**config.mk**
```make
export PLATFORM = ihp-sg13g2
export DESIGN_NAME = tp_decode_scheduler
export DESIGN_NICKNAME = d
export VERILOG_FILES = /design/src/rtl/tp_decode_scheduler.sv
export SDC_FILE = /design/constraint.sdc
export NUM_CORES = 1
export LEC_CHECK = 0
export BUFFER_PORTS_ARGS = -buffer_cell sg13g2_buf_1
export CORE_ASPECT_RATIO = 1.75
export CORE_MARGIN = 25
export CORE_UTILIZATION = 35
export DETAILED_ROUTE_END_ITERATION = 10
export GPL_TIMING_DRIVEN = 1
export SETUP_SLACK_MARGIN = 0.02
export SLEW_MARGIN = 20
export SYNTH_ARGS = -nofsm -noshare
export SYNTH_HDL_FRONTEND = slang
export SYNTH_SLANG_ARGS = --single-unit
```
**constraint.sdc**
```tcl
create_clock -name i_clk -period 2.8 [get_ports i_clk]
set_clock_uncertainty 0.2 [all_clocks]
set_input_delay 0.56 -clock i_clk [delete_from_list [all_inputs] [get_ports i_clk]]
set_output_delay 0.56 -clock i_clk [all_outputs]
set_load 0.01 [all_outputs]
```
**src/rtl/tp_decode_scheduler.sv**
```systemverilog
// tp_decode_scheduler: sequences one shared BM/Chien engine over a frame.
// Hard mode runs a single pass (tp 0). Soft mode runs tp1..tp4 in order,
// stops early on a clean pass, otherwise picks the lowest-metric good pattern.
// Optional feature macro: TP_STATS_EN adds saturating frame/early/fail counters.
module tp_decode_scheduler #(
  parameter int unsigned MW      = 10,
  parameter int unsigned TIMEOUT = 255,
  parameter int unsigned OUT_GAP = 8
) (
  input  logic          i_clk,
  input  logic          i_rst_n,
  input  logic          i_start,
  input  logic          i_mode,
  output logic          o_eng_start,
  output logic [2:0]    o_eng_tp,
  input  logic          i_eng_done,
  input  logic [2:0]    i_eng_num_err,
  input  logic          i_eng_fail,
  input  logic [MW-1:0] i_eng_metric,
  output logic [2:0]    o_select_tp,
  output logic          o_sel_valid,
  output logic          o_early_stop_pulse,
  output logic [2:0]    o_early_stop_tp,
`ifdef TP_STATS_EN
  output logic [15:0]   o_frame_cnt,
  output logic [15:0]   o_early_cnt,
  output logic [15:0]   o_fail_cnt,
`endif
  output logic          o_busy
);

  localparam int unsigned CMAX = (TIMEOUT > OUT_GAP) ? TIMEOUT : OUT_GAP;
  localparam int unsigned CW   = $clog2(CMAX + 1);

  typedef enum logic [2:0] {S_IDLE, S_LAUNCH, S_WAIT, S_DECIDE, S_DRAIN} state_t;

  state_t                state, state_nx;
  logic                  mode, mode_nx;
  logic [2:0]            tp, tp_nx;
  logic [CW-1:0]         cnt, cnt_nx;
  logic [3:0]            fail_st, fail_st_nx;
  logic [3:0][MW-1:0]    metric_st, metric_st_nx;
  logic [1:0]            slot;

  logic                  done_ev, tmo_ev, pass_end, pass_fail, pass_clean;
  logic                  found;
  logic [MW-1:0]         best;
  logic [2:0]            win;

  logic                  eng_start_nx, sel_valid_nx, early_nx, busy_nx;
  logic [2:0]            eng_tp_nx, select_tp_nx, early_tp_nx;

  // A pass ends on done, or on timeout when no done arrives; done wins a tie.
  assign done_ev    = (state == S_WAIT) && i_eng_done;
  assign tmo_ev     = (state == S_WAIT) && !i_eng_done && (cnt == CW'(TIMEOUT - 1));
  assign pass_end   = done_ev || tmo_ev;
  assign pass_fail  = done_ev ? i_eng_fail : 1'b1;
  assign pass_clean = done_ev && !i_eng_fail && (i_eng_num_err == 3'd0);
  assign slot       = tp[1:0] - 2'd1;

  // State and per-frame datapath registers.
  always_ff @(posedge i_clk) begin
    if (!i_rst_n) begin
      state     <= S_IDLE;
      mode      <= 1'b0;
      tp        <= '0;
      cnt       <= '0;
      fail_st   <= '0;
      metric_st <= '0;
    end else begin
      state     <= state_nx;
      mode      <= mode_nx;
      tp        <= tp_nx;
      cnt       <= cnt_nx;
      fail_st   <= fail_st_nx;
      metric_st <= metric_st_nx;
    end
  end

  // Next-state logic, pattern sequencing and per-pattern result capture.
  always_comb begin
    state_nx     = state;
    mode_nx      = mode;
    tp_nx        = tp;
    fail_st_nx   = fail_st;
    metric_st_nx = metric_st;
    unique case (state)
      S_IDLE: begin
        if (i_start) begin
          state_nx = S_LAUNCH;
          mode_nx  = i_mode;
          tp_nx    = i_mode ? 3'd1 : 3'd0;
        end
      end
      S_LAUNCH: state_nx = S_WAIT;
      S_WAIT: begin
        if (pass_end) begin
          if (!mode || pass_clean) begin
            state_nx = S_DRAIN;
          end else begin
            fail_st_nx[slot]   = pass_fail;
            metric_st_nx[slot] = done_ev ? i_eng_metric : '0;
            if (tp == 3'd4) begin
              state_nx = S_DECIDE;
            end else begin
              tp_nx    = tp + 3'd1;
              state_nx = S_LAUNCH;
            end
          end
        end
      end
      S_DECIDE: state_nx = S_DRAIN;
      S_DRAIN: begin
        if (cnt == CW'(OUT_GAP - 1)) state_nx = S_IDLE;
      end
      default: state_nx = S_IDLE;
    endcase
    // One counter serves both the WAIT timeout and the DRAIN gap; it restarts on every state entry.
    cnt_nx = ((state_nx != state) || (state == S_IDLE)) ? '0 : cnt + 1'b1;
  end

  // Output next-values, including the winner pick used in DECIDE.
  always_comb begin
    found = 1'b0;
    best  = '0;
    win   = 3'd1;
    for (int unsigned i = 0; i < 4; i++) begin
      if (!fail_st[i] && (!found || (metric_st[i] < best))) begin
        found = 1'b1;
        best  = metric_st[i];
        win   = 3'(i + 1);
      end
    end
    eng_start_nx = (state_nx == S_LAUNCH);
    eng_tp_nx    = (state_nx == S_LAUNCH) ? tp_nx : o_eng_tp;
    sel_valid_nx = 1'b0;
    select_tp_nx = o_select_tp;
    early_nx     = 1'b0;
    early_tp_nx  = o_early_stop_tp;
    busy_nx      = (state_nx != S_IDLE);
    if (pass_end && !mode) begin
      sel_valid_nx = 1'b1;
      select_tp_nx = 3'd0;
    end
    if (pass_clean && mode) begin
      early_nx    = 1'b1;
      early_tp_nx = tp;
    end
    if (state == S_DECIDE) begin
      sel_valid_nx = 1'b1;
      select_tp_nx = win;
    end
  end

  // Registered outputs.
  always_ff @(posedge i_clk) begin
    if (!i_rst_n) begin
      o_eng_start        <= 1'b0;
      o_eng_tp           <= '0;
      o_select_tp        <= '0;
      o_sel_valid        <= 1'b0;
      o_early_stop_pulse <= 1'b0;
      o_early_stop_tp    <= '0;
      o_busy             <= 1'b0;
    end else begin
      o_eng_start        <= eng_start_nx;
      o_eng_tp           <= eng_tp_nx;
      o_select_tp        <= select_tp_nx;
      o_sel_valid        <= sel_valid_nx;
      o_early_stop_pulse <= early_nx;
      o_early_stop_tp    <= early_tp_nx;
      o_busy             <= busy_nx;
    end
  end

`ifdef TP_STATS_EN
  // Saturating frame statistics; a frame counts when its single result pulse is issued.
  always_ff @(posedge i_clk) begin
    if (!i_rst_n) begin
      o_frame_cnt <= '0;
      o_early_cnt <= '0;
      o_fail_cnt  <= '0;
    end else begin
      if ((sel_valid_nx || early_nx) && (o_frame_cnt != '1)) o_frame_cnt <= o_frame_cnt + 16'd1;
      if (early_nx && (o_early_cnt != '1)) o_early_cnt <= o_early_cnt + 16'd1;
      if ((state == S_DECIDE) && (&fail_st) && (o_fail_cnt != '1)) o_fail_cnt <= o_fail_cnt + 16'd1;
    end
  end
`endif

endmodule

```
==> flow_metrics.env, run 1 <==
export IMPL_dp_hpwl_mm=12.3
export IMPL_path_max_fanout=7
export IMPL_viasPerCell=5.85
export IMPL_fp_dieW_microns=163
export IMPL_die_height_microns=248
export IMPL_slowest_delay_ns=0.21
export IMPL_clock_path_buffers=2
export IMPL_crit_buf_inv=2
export IMPL_power_leakage_nw=835
export IMPL_final_common_cell="tiehi"
export IMPL_cp_end_kind="register"
export IMPL_fin_cells=673
export IMPL_power_w=0.00271
export IMPL_clk_pin_slew_ns=0.03
export IMPL_grt_pass1_vias=3782
export IMPL_netlist_area_sq_um=7860
export IMPL_cp_data_arrival_time_ns=2.61
export IMPL_fp_coreArea_sq_um=22200
export IMPL_num_io_pins=32
export IMPL_cts_tree="done"
export IMPL_wirelength_mm=15.4
export IMPL_drtIter0Drc=246
export IMPL_nWellTaps=0
export IMPL_wl_per_cell_microns=22.9
export IMPL_mostFrequentLayoutCells="72 x tiehi, 70 x dfrbpq_1, 67 x buf_1"
export IMPL_ys_ff_latch=72
export IMPL_worstSkewPairLatency_ns=0.30
export IMPL_grt_setup_unrepaired="no"
export IMPL_htreeDepth=4
export IMPL_drive_gt1_frac=0.0565
export IMPL_synth_cells=540
export IMPL_cp_required_ns=2.77
export IMPL_root_buffer="buf_8"
export IMPL_first_pass_iters=4
export IMPL_min_path_type="reg -> reg"
export IMPL_start_kind="register"
export IMPL_route_vias_total=3938
export IMPL_final_core_util=0.425
export IMPL_cts_made_buffers=17
export IMPL_grt_pass1_wl_mm=24.3
export IMPL_cp_common_cell="a221oi_1"
export IMPL_grt_max_degree=17
export IMPL_dp_cells=641
export IMPL_nets=686
export IMPL_slew_limit_headroom=0.793
export IMPL_tns_ns=0
export IMPL_setup_violations=0
export IMPL_critPathTopFamily="compound AO/OA/AOI/OAI gates"
export IMPL_synth_warnings=1
export IMPL_grt_usage=0.0536
export IMPL_timing_final_crit_share=0.941
export IMPL_drtAntennaViolNets=0
export IMPL_remaining_drc_errors=0
export IMPL_num_rows=52
export IMPL_fmax_mhz=380
export IMPL_powerDensity_nw_per_um2=288
export IMPL_syn_area_per_cell_sq_um=14.5
export IMPL_cap_violations=0
export IMPL_antennaDiodeCount=0
export IMPL_setup_worst_path_class="reg -> reg"
export IMPL_ys_types=32
export IMPL_hold_violations=0
export IMPL_peakVddDrop_v=0.00278
export IMPL_initial_utilization=0.354
export IMPL_port_buffers=31
export IMPL_yosysSeqAreaShare=0.449
export IMPL_crit_chain="nor2b_1, a221oi_1, a221oi_1, a22oi_1, o21ai_1, buf_4, mux2_2, xnor2_1, nor4_2, a22oi_1, buf_2, mux2_2, a21oi_2, a221oi_1, nand3_1, o21ai_1"
export IMPL_syn_to_final_growth_pct=19.8
export IMPL_status="finished with violations"
export IMPL_tightestPinTransition_ns=0.520
export IMPL_violations="max-fanout violations"
export IMPL_gp_congestion=0.518
export IMPL_cp_slowest_cell="mux2_2"
export IMPL_die_area_sq_um=40500
export IMPL_drv_fanout=1
export IMPL_synthFlopType="dfrbpq_1"
export IMPL_overflow=0
export IMPL_slew_viol_final=0
export IMPL_cts_sinks=72
export IMPL_grt_antenna_before_repair=0
export IMPL_fin_crit_ns=2.63
kinds of logic after synthesis:
| family | after synthesis | share of synthesized area |
|---|---|---|
| other | 1 | 0.000924 |
| buffers and inverters | 63 | 0.0607 |
| AO/OA/AOI/OAI | 118 | 0.148 |
| multiplexers | 18 | 0.0423 |
| XOR/XNOR | 10 | 0.0185 |
| flip-flops | 72 | 0.449 |
| AND/OR/NAND/NOR | 258 | 0.281 |
routing by layer:
metal | track usage | up-vias | wire length (microns) | part of all wire
Metal1 | - | 2048 | - | -
Metal2 | 0.148 | 1760 | 8780 | 0.57
Metal3 | 0.0716 | 130 | 5840 | 0.38
Metal4 | 0.00367 | 0 | 792 | 0.051
Metal5 | 0 | - | 0 | 0
path summary, 6_finish.rpt:
kind                                  start                          end  slack (ns)  depth (start not counted)
setup / recovery  metric_st[3]$_SDFFE_PN0P_  o_select_tp[1]$_SDFFE_PN0P_        0.17                         16
hold / removal            cnt[0]$_SDFF_PP0_            cnt[0]$_SDFF_PP0_         0.1                          1
setup reg to reg  metric_st[3]$_SDFFE_PN0P_  o_select_tp[1]$_SDFFE_PN0P_        0.17                         16
hold reg to reg           cnt[0]$_SDFF_PP0_            cnt[0]$_SDFF_PP0_         0.1                          1
worst register-to-register path, delay by kind of cell (launching register included):
family,cells,stage delay (ns)
AOI/OAI and AO/OA,8,0.93
DFF,1,0.20
and+or+nand+nor,3,0.42
buffers and inverters,2,0.25
muxes,2,0.37
xor gates and xnor gates,1,0.13
power breakdown:
part | switching (W) | total, W | internal [W]
sequential | 0.00000559 | 0.00141 | 0.00141
combinational | 0.0000483 | 0.0000725 | 0.0000241
clock | 0.000357 | 0.00122 | 0.000863
metrics by stage:
stage	setup slack [ns]	cell area, sq um	hold slack (ns)
floorplan	0.358	8370	0.0705
global placement	0.153	8530	0.0894
detailed placement	0.0530	8530	0.0943
CTS	0.0626	9330	0.102
global route	0.00870	9410	0.120
finish	0.166	9410	0.0984
state kept, by name (all words and copies together) (netlist names):
signal	count
cnt	8
fail_st	4
metric_st	40
mode	1
o_busy	1
o_early_stop_pulse	1
o_early_stop_tp	3
o_eng_start	1
o_eng_tp	3
o_sel_valid	1
o_select_tp	3
state	3
tp	3
area by class of cell:
class | instances | area [sq um]
fillers | 1388 | 12800
repair buffers | 74 | 561
multi-input cells | 404 | 3860
clock inverters | 8 | 43.5
inverters | 26 | 145
clock buffers | 17 | 749
flip-flops and latches | 72 | 3530
tie cells | 72 | 523
cells in the mapped netlist, types with 5 or more instances:
library cell,number,area (sq um)
nor2b_1,13,118
xnor2_1,5,72.6
mux2_1,15,272
a22oi_1,7,75.9
dfrbpq_1,72,3530
or2_1,9,81.6
nor2_1,47,341
nor4_1,5,54.4
nand2b_1,58,526
nand2_1,61,443
a221oi_1,10,145
a21oi_1,58,526
o21ai_1,37,336
nor3_1,11,99.8
nand3_1,16,145
xor2_1,5,72.6
inv_1,24,131
a21o_1,5,63.5
nand4_1,5,54.4
buf_1,32,232
and2_1,24,218
timing repair:
action                                  4_1_cts  5_1_grt
setup buffers                                 0        7
endpoints found under the setup margin        0        3
gates resized for setup                       0       10
hold buffers                                  0        0
endpoints found under the hold margin         0        0
No activity file was read; power rests on OpenSTA's default activity.
==> run 2, diff against run 1 <==
Settings changed: CORE_MARGIN 25 to 30.
==> flow_metrics.env, run 2 (synthesized netlist as in run 1, its figures left out) <==
export IMPL_status="finished with violations"
export IMPL_violations="max-fanout violations"
export IMPL_dp_slack_ns=-0.0970
export IMPL_fp_dieW_microns=173
export IMPL_multi_input_area_sq_um=3870
export IMPL_initial_utilization=0.354
export IMPL_die_area_sq_um=44700
export IMPL_grt_pass1_vias=3849
export IMPL_cap_violations=0
export IMPL_cts_sinks=72
export IMPL_gp_congestion=0.521
export IMPL_worstSkewPairLatency_ns=0.29
export IMPL_antennaDiodeCount=0
export IMPL_dp_hpwl_mm=12.6
export IMPL_regMostFlops="metric_st"
export IMPL_port_buffers=31
export IMPL_hold_violations=0
export IMPL_fillers=1391
export IMPL_route_vias_total=4037
export IMPL_powerDensity_nw_per_um2=285
export IMPL_cp_end_kind="register"
export IMPL_cp_slowest_cell="a221oi_1"
export IMPL_holdWs_ns=0.0994
export IMPL_drv_fanout=1
export IMPL_num_rows=52
export IMPL_cts_made_buffers=17
export IMPL_cts_tree="done"
export IMPL_slew_limit_headroom=0.867
export IMPL_setup_violations=0
export IMPL_viasPerCell=5.95
export IMPL_grt_pass1_wl_mm=24.9
export IMPL_clock_path_buffers=2
export IMPL_die_height_microns=258
export IMPL_wirelength_mm=16.0
export IMPL_grt_setup_unrepaired="yes"
export IMPL_root_buffer="buf_8"
export IMPL_cp_common_cell="o21ai_1"
export IMPL_min_path_type="reg -> reg"
export IMPL_setup_worst_path_class="reg -> reg"
export IMPL_tightestPinTransition_ns=0.333
export IMPL_path_max_fanout=8
export IMPL_critPathTopFamily="compound AO/OA/AOI/OAI gates"
export IMPL_hold_buffers=0
export IMPL_fp_coreArea_sq_um=22200
export IMPL_grt_max_degree=17
export IMPL_final_core_util=0.427
export IMPL_seq_area_sq_um=3530
export IMPL_timing_final_crit_share=0.952
export IMPL_num_io_pins=32
export IMPL_overflow=0
export IMPL_mostFrequentLayoutCells="73 x buf_1, 72 x tiehi, 69 x dfrbpq_1"
export IMPL_remaining_drc_errors=0
export IMPL_power_leakage_nw=833
export IMPL_grt_antenna_before_repair=0
export IMPL_htreeDepth=4
export IMPL_drive_gt1_frac=0.0589
export IMPL_wl_per_cell_microns=23.6
export IMPL_cp_data_arrival_time_ns=2.61
export IMPL_largest_registers="metric_st: 40 flops, cnt: 8 flops, fail_st: 4 flops"
export IMPL_crit_chain="nor2b_2, o21ai_1, a221oi_1, a22oi_1, o21ai_1, buf_4, mux2_1, xor2_1, nor4_2, a22oi_1, buf_2, mux2_2, a21oi_2, a221oi_1, nand3_1, o21ai_1"
export IMPL_tns_ns=0
export IMPL_clk_pin_slew_ns=0.03
export IMPL_slew_viol_final=0
export IMPL_syn_to_final_growth_pct=20.5
export IMPL_grt_usage=0.0488
export IMPL_fin_crit_ns=2.66
export IMPL_final_common_cell="buf_1"
export IMPL_power_w=0.00270
export IMPL_peakVddDrop_v=0.00445
export IMPL_fmax_mhz=375
export IMPL_first_pass_iters=4
export IMPL_nWellTaps=0
export IMPL_slowest_delay_ns=0.23
export IMPL_largest_reg_flops=40
export IMPL_crit_buf_inv=2
export IMPL_fin_ws_ns=0.135
export IMPL_start_kind="register"
export IMPL_nets=692
export IMPL_cp_required_ns=2.75
export IMPL_drtIter0Drc=238
export IMPL_drtAntennaViolNets=0
[run 2: worst paths after layout]
check,startpoint,endpoint,slack [ns],depth (start not counted)
worst max-delay path,metric_st[0]$_SDFFE_PN0P_,o_select_tp[1]$_SDFFE_PN0P_,0.14,16
worst max register to register,metric_st[0]$_SDFFE_PN0P_,o_select_tp[1]$_SDFFE_PN0P_,0.14,16
worst min register to register,cnt[0]$_SDFF_PP0_,cnt[0]$_SDFF_PP0_,0.1,1
worst min-delay path,cnt[0]$_SDFF_PP0_,cnt[0]$_SDFF_PP0_,0.1,1
[run 2: area by class of cell]
type / instances / area share
tie: 72 / 0.0552
clock buffer: 17 / 0.0791
sequential: 72 / 0.373
multi-input combinational: 404 / 0.409
timing repair buffer: 80 / 0.0638
inverter: 26 / 0.0153
clock inverter: 8 / 0.00460
[run 2: stage by stage]
stage               instance area, sq um  instances
floorplan                           8370        611
global placement                    8530        641
detailed placement                  8530        641
CTS                                 9340        666
global route                        9470        679
finish                              9470        679
[run 2: repair_timing]
action	in CTS	in global routing
endpoints found under the setup margin	3	3
cloned	0	0
pin swaps	0	15
setup buffers	0	13
resized for setup	2	11
[run 2: where the power goes]
group,internal (W),switching (W)
clock network,0.000862,0.000350
registers,0.00141,0.00000570
logic,0.0000244,0.0000488
total,0.00229,0.000405
[run 2: metal layers]
layer   up-vias  GRT usage  wire [microns]
Metal5        -          0              17
Metal4        3    0.00202            1270
Metal3      182     0.0656            6040
Metal2     1793      0.137            8720
Metal1     2059          -               -
==> run 3, diff against run 2 <==
Settings changed: PLACE_DENSITY from default to 0.61, TNS_END_PERCENT from default to 100.
==> flow_metrics.env, run 3 (synthesized netlist as in run 1, its figures left out) <==
export IMPL_status="finished with violations"
export IMPL_violations="max-fanout violations"
export IMPL_setup_worst_path_class="reg -> reg"
export IMPL_fp_coreArea_sq_um=22200
export IMPL_slew_viol_final=0
export IMPL_peakVddDrop_v=0.00930
export IMPL_nWellTaps=0
export IMPL_gp_congestion=0.524
export IMPL_remaining_drc_errors=0
export IMPL_cts_tree="done"
export IMPL_route_vias_total=4053
export IMPL_regMostFlops="metric_st"
export IMPL_die_height_microns=258
export IMPL_start_kind="register"
export IMPL_viasPerCell=5.78
export IMPL_hold_path_end="cnt[0]$_SDFF_PP0_"
export IMPL_drive_gt1_frac=0.0542
export IMPL_largest_registers="metric_st: 40 flops, cnt: 8 flops, fail_st: 4 flops"
export IMPL_htreeDepth=4
export IMPL_mostFrequentLayoutCells="96 x buf_1, 72 x tiehi, 70 x dfrbpq_1"
export IMPL_wl_per_cell_microns=23.9
export IMPL_fmax_mhz=371
export IMPL_worstSkewPairLatency_ns=0.29
export IMPL_final_common_cell="buf_1"
export IMPL_swShare=0.150
export IMPL_num_io_pins=32
export IMPL_grt_pass1_vias=3830
export IMPL_tns_ns=0
export IMPL_combPwrFrac=0.027
export IMPL_overflow=0
export IMPL_antennaDiodeCount=0
export IMPL_die_area_sq_um=44700
export IMPL_cts_sinks=72
export IMPL_hold_buffers=0
export IMPL_slowest_delay_ns=0.21
export IMPL_fp_dieW_microns=173
export IMPL_drtAntennaViolNets=0
export IMPL_grt_max_degree=17
export IMPL_min_path_type="reg -> reg"
export IMPL_path_max_fanout=4
export IMPL_dp_hpwl_mm=13.1
export IMPL_power_leakage_nw=821
export IMPL_min_from="cnt[0]$_SDFF_PP0_"
export IMPL_cp_data_arrival_time_ns=2.67
export IMPL_cts_made_buffers=17
export IMPL_ff2ff_setup_slack_ns=0.10
export IMPL_clock_path_buffers=2
export IMPL_syn_to_final_growth_pct=22.6
export IMPL_reg2reg_to="o_select_tp[1]$_SDFFE_PN0P_"
export IMPL_fin_cells=701
export IMPL_seqPwrFrac=0.523
export IMPL_dp_cells=645
export IMPL_largest_reg_flops=40
export IMPL_cap_violations=0
export IMPL_rr_worst_depth=25
export IMPL_grt_setup_unrepaired="yes"
export IMPL_wirelength_mm=16.8
export IMPL_timing_final_crit_share=0.964
export IMPL_power_frac_clock=0.449
export IMPL_first_pass_iters=4
export IMPL_holdPathStages=1
export IMPL_powerDensity_nw_per_um2=280
export IMPL_hold_violations=0
export IMPL_cp_required_ns=2.77
export IMPL_grt_usage=0.0504
export IMPL_tightestPinTransition_ns=0.441
export IMPL_final_core_util=0.435
export IMPL_cp_common_cell="buf_1"
export IMPL_holdWs_ns=0.0968
export IMPL_setup_violations=0
export IMPL_nets=714
export IMPL_grt_pass1_wl_mm=25.3
export IMPL_initial_utilization=0.354
export IMPL_grt_antenna_before_repair=0
export IMPL_cp_end_kind="register"
export IMPL_cp_slowest_cell="dfrbpq_1"
export IMPL_root_buffer="buf_8"
export IMPL_fin_crit_ns=2.70
export IMPL_clk_pin_slew_ns=0.03
export IMPL_reg2reg_from="metric_st[3]$_SDFFE_PN0P_"
export IMPL_num_rows=52
export IMPL_switching_power_w=0.000406
export IMPL_port_buffers=31
export IMPL_p_int_w=0.00230
export IMPL_slew_limit_headroom=0.824
export IMPL_drtIter0Drc=239
export IMPL_drv_fanout=1
-- run 3: cell count changes in the layout (fill, tap and decap cells not counted), sizes merged --
| cell | delta |
|---|---|
| buf | +22 |
-- run 3: power groups by stage --
stage                     Sequential, W  Clock (W)  Combinational, W
after floorplan                 0.00142          0         0.0000488
after global placement          0.00143          0         0.0000721
after detailed placement        0.00143          0         0.0000729
after CTS                       0.00141    0.00124         0.0000732
after global routing            0.00141    0.00128         0.0000856
final                           0.00141    0.00121         0.0000738
-- run 3: critical path, delay by kind of cell, from the launching register on --
| kind | cells | cell delay, ns |
|---|---|---|
| DFF | 1 | 0.21 |
| and+or+nand+nor | 3 | 0.32 |
| buffers and inverters | 17 | 1.27 |
| AOI/OAI and AO/OA | 5 | 0.56 |
-- run 3: routing by layer --
| metal | up-vias | track usage | wire length [microns] |
|---|---|---|---|
| Metal3 | 146 | 0.0665 | 6110 |
| Metal1 | 2108 | - | - |
| Metal5 | - | 0 | 0 |
| Metal2 | 1799 | 0.143 | 9240 |
| Metal4 | 0 | 0.00192 | 1410 |
-- run 3: layout make-up --
cell class / instances / area, sq um
Fill cell: 1389 / 12500
Sequential cell: 72 / 3530
Tie cell: 72 / 523
Clock inverter: 8 / 43.5
Timing Repair Buffer: 102 / 777
Multi-Input combinational cell: 404 / 3870
Clock buffer: 17 / 749
Inverter: 26 / 145
-- run 3: repair_timing --
| item | in CTS | in global routing |
|---|---|---|
| setup buffers | 0 | 31 |
| gates resized for setup | 2 | 11 |
| setup endpoints to repair | 3 | 3 |
| pin swaps | 0 | 19 |
-- run 3: worst max path at each step --
stage / from / end / slack (ns) / cells after the start
after floorplan: metric_st[1]$_SDFFE_PN0P_ / o_select_tp[0]$_SDFFE_PN0P_ / 0.36 / 17
after global placement: metric_st[1]$_SDFFE_PN0P_ / o_select_tp[0]$_SDFFE_PN0P_ / 0.09 / 16
after detailed placement: metric_st[1]$_SDFFE_PN0P_ / o_select_tp[0]$_SDFFE_PN0P_ / 0.004 / 16
after CTS: metric_st[1]$_SDFFE_PN0P_ / o_select_tp[0]$_SDFFE_PN0P_ / 0.03 / 16
after global routing: metric_st[1]$_SDFFE_PN0P_ / o_select_tp[1]$_SDFFE_PN0P_ / -0.07 / 25
final: metric_st[3]$_SDFFE_PN0P_ / o_select_tp[1]$_SDFFE_PN0P_ / 0.10 / 25
-- run 3: through the flow --
| stage | setup slack (ns) | total power [W] | area (sq um) |
|---|---|---|---|
| 2_1_floorplan | 0.358 | 0.00147 | 8370 |
| 4_1_cts | 0.0281 | 0.00272 | 9360 |
| 5_1_grt | -0.0745 | 0.00278 | 9630 |
| 3_3_place_gp | 0.0895 | 0.00150 | 8560 |
| 3_5_place_dp | 0.00421 | 0.00150 | 8560 |
| 6_report | 0.101 | 0.00270 | 9630 |
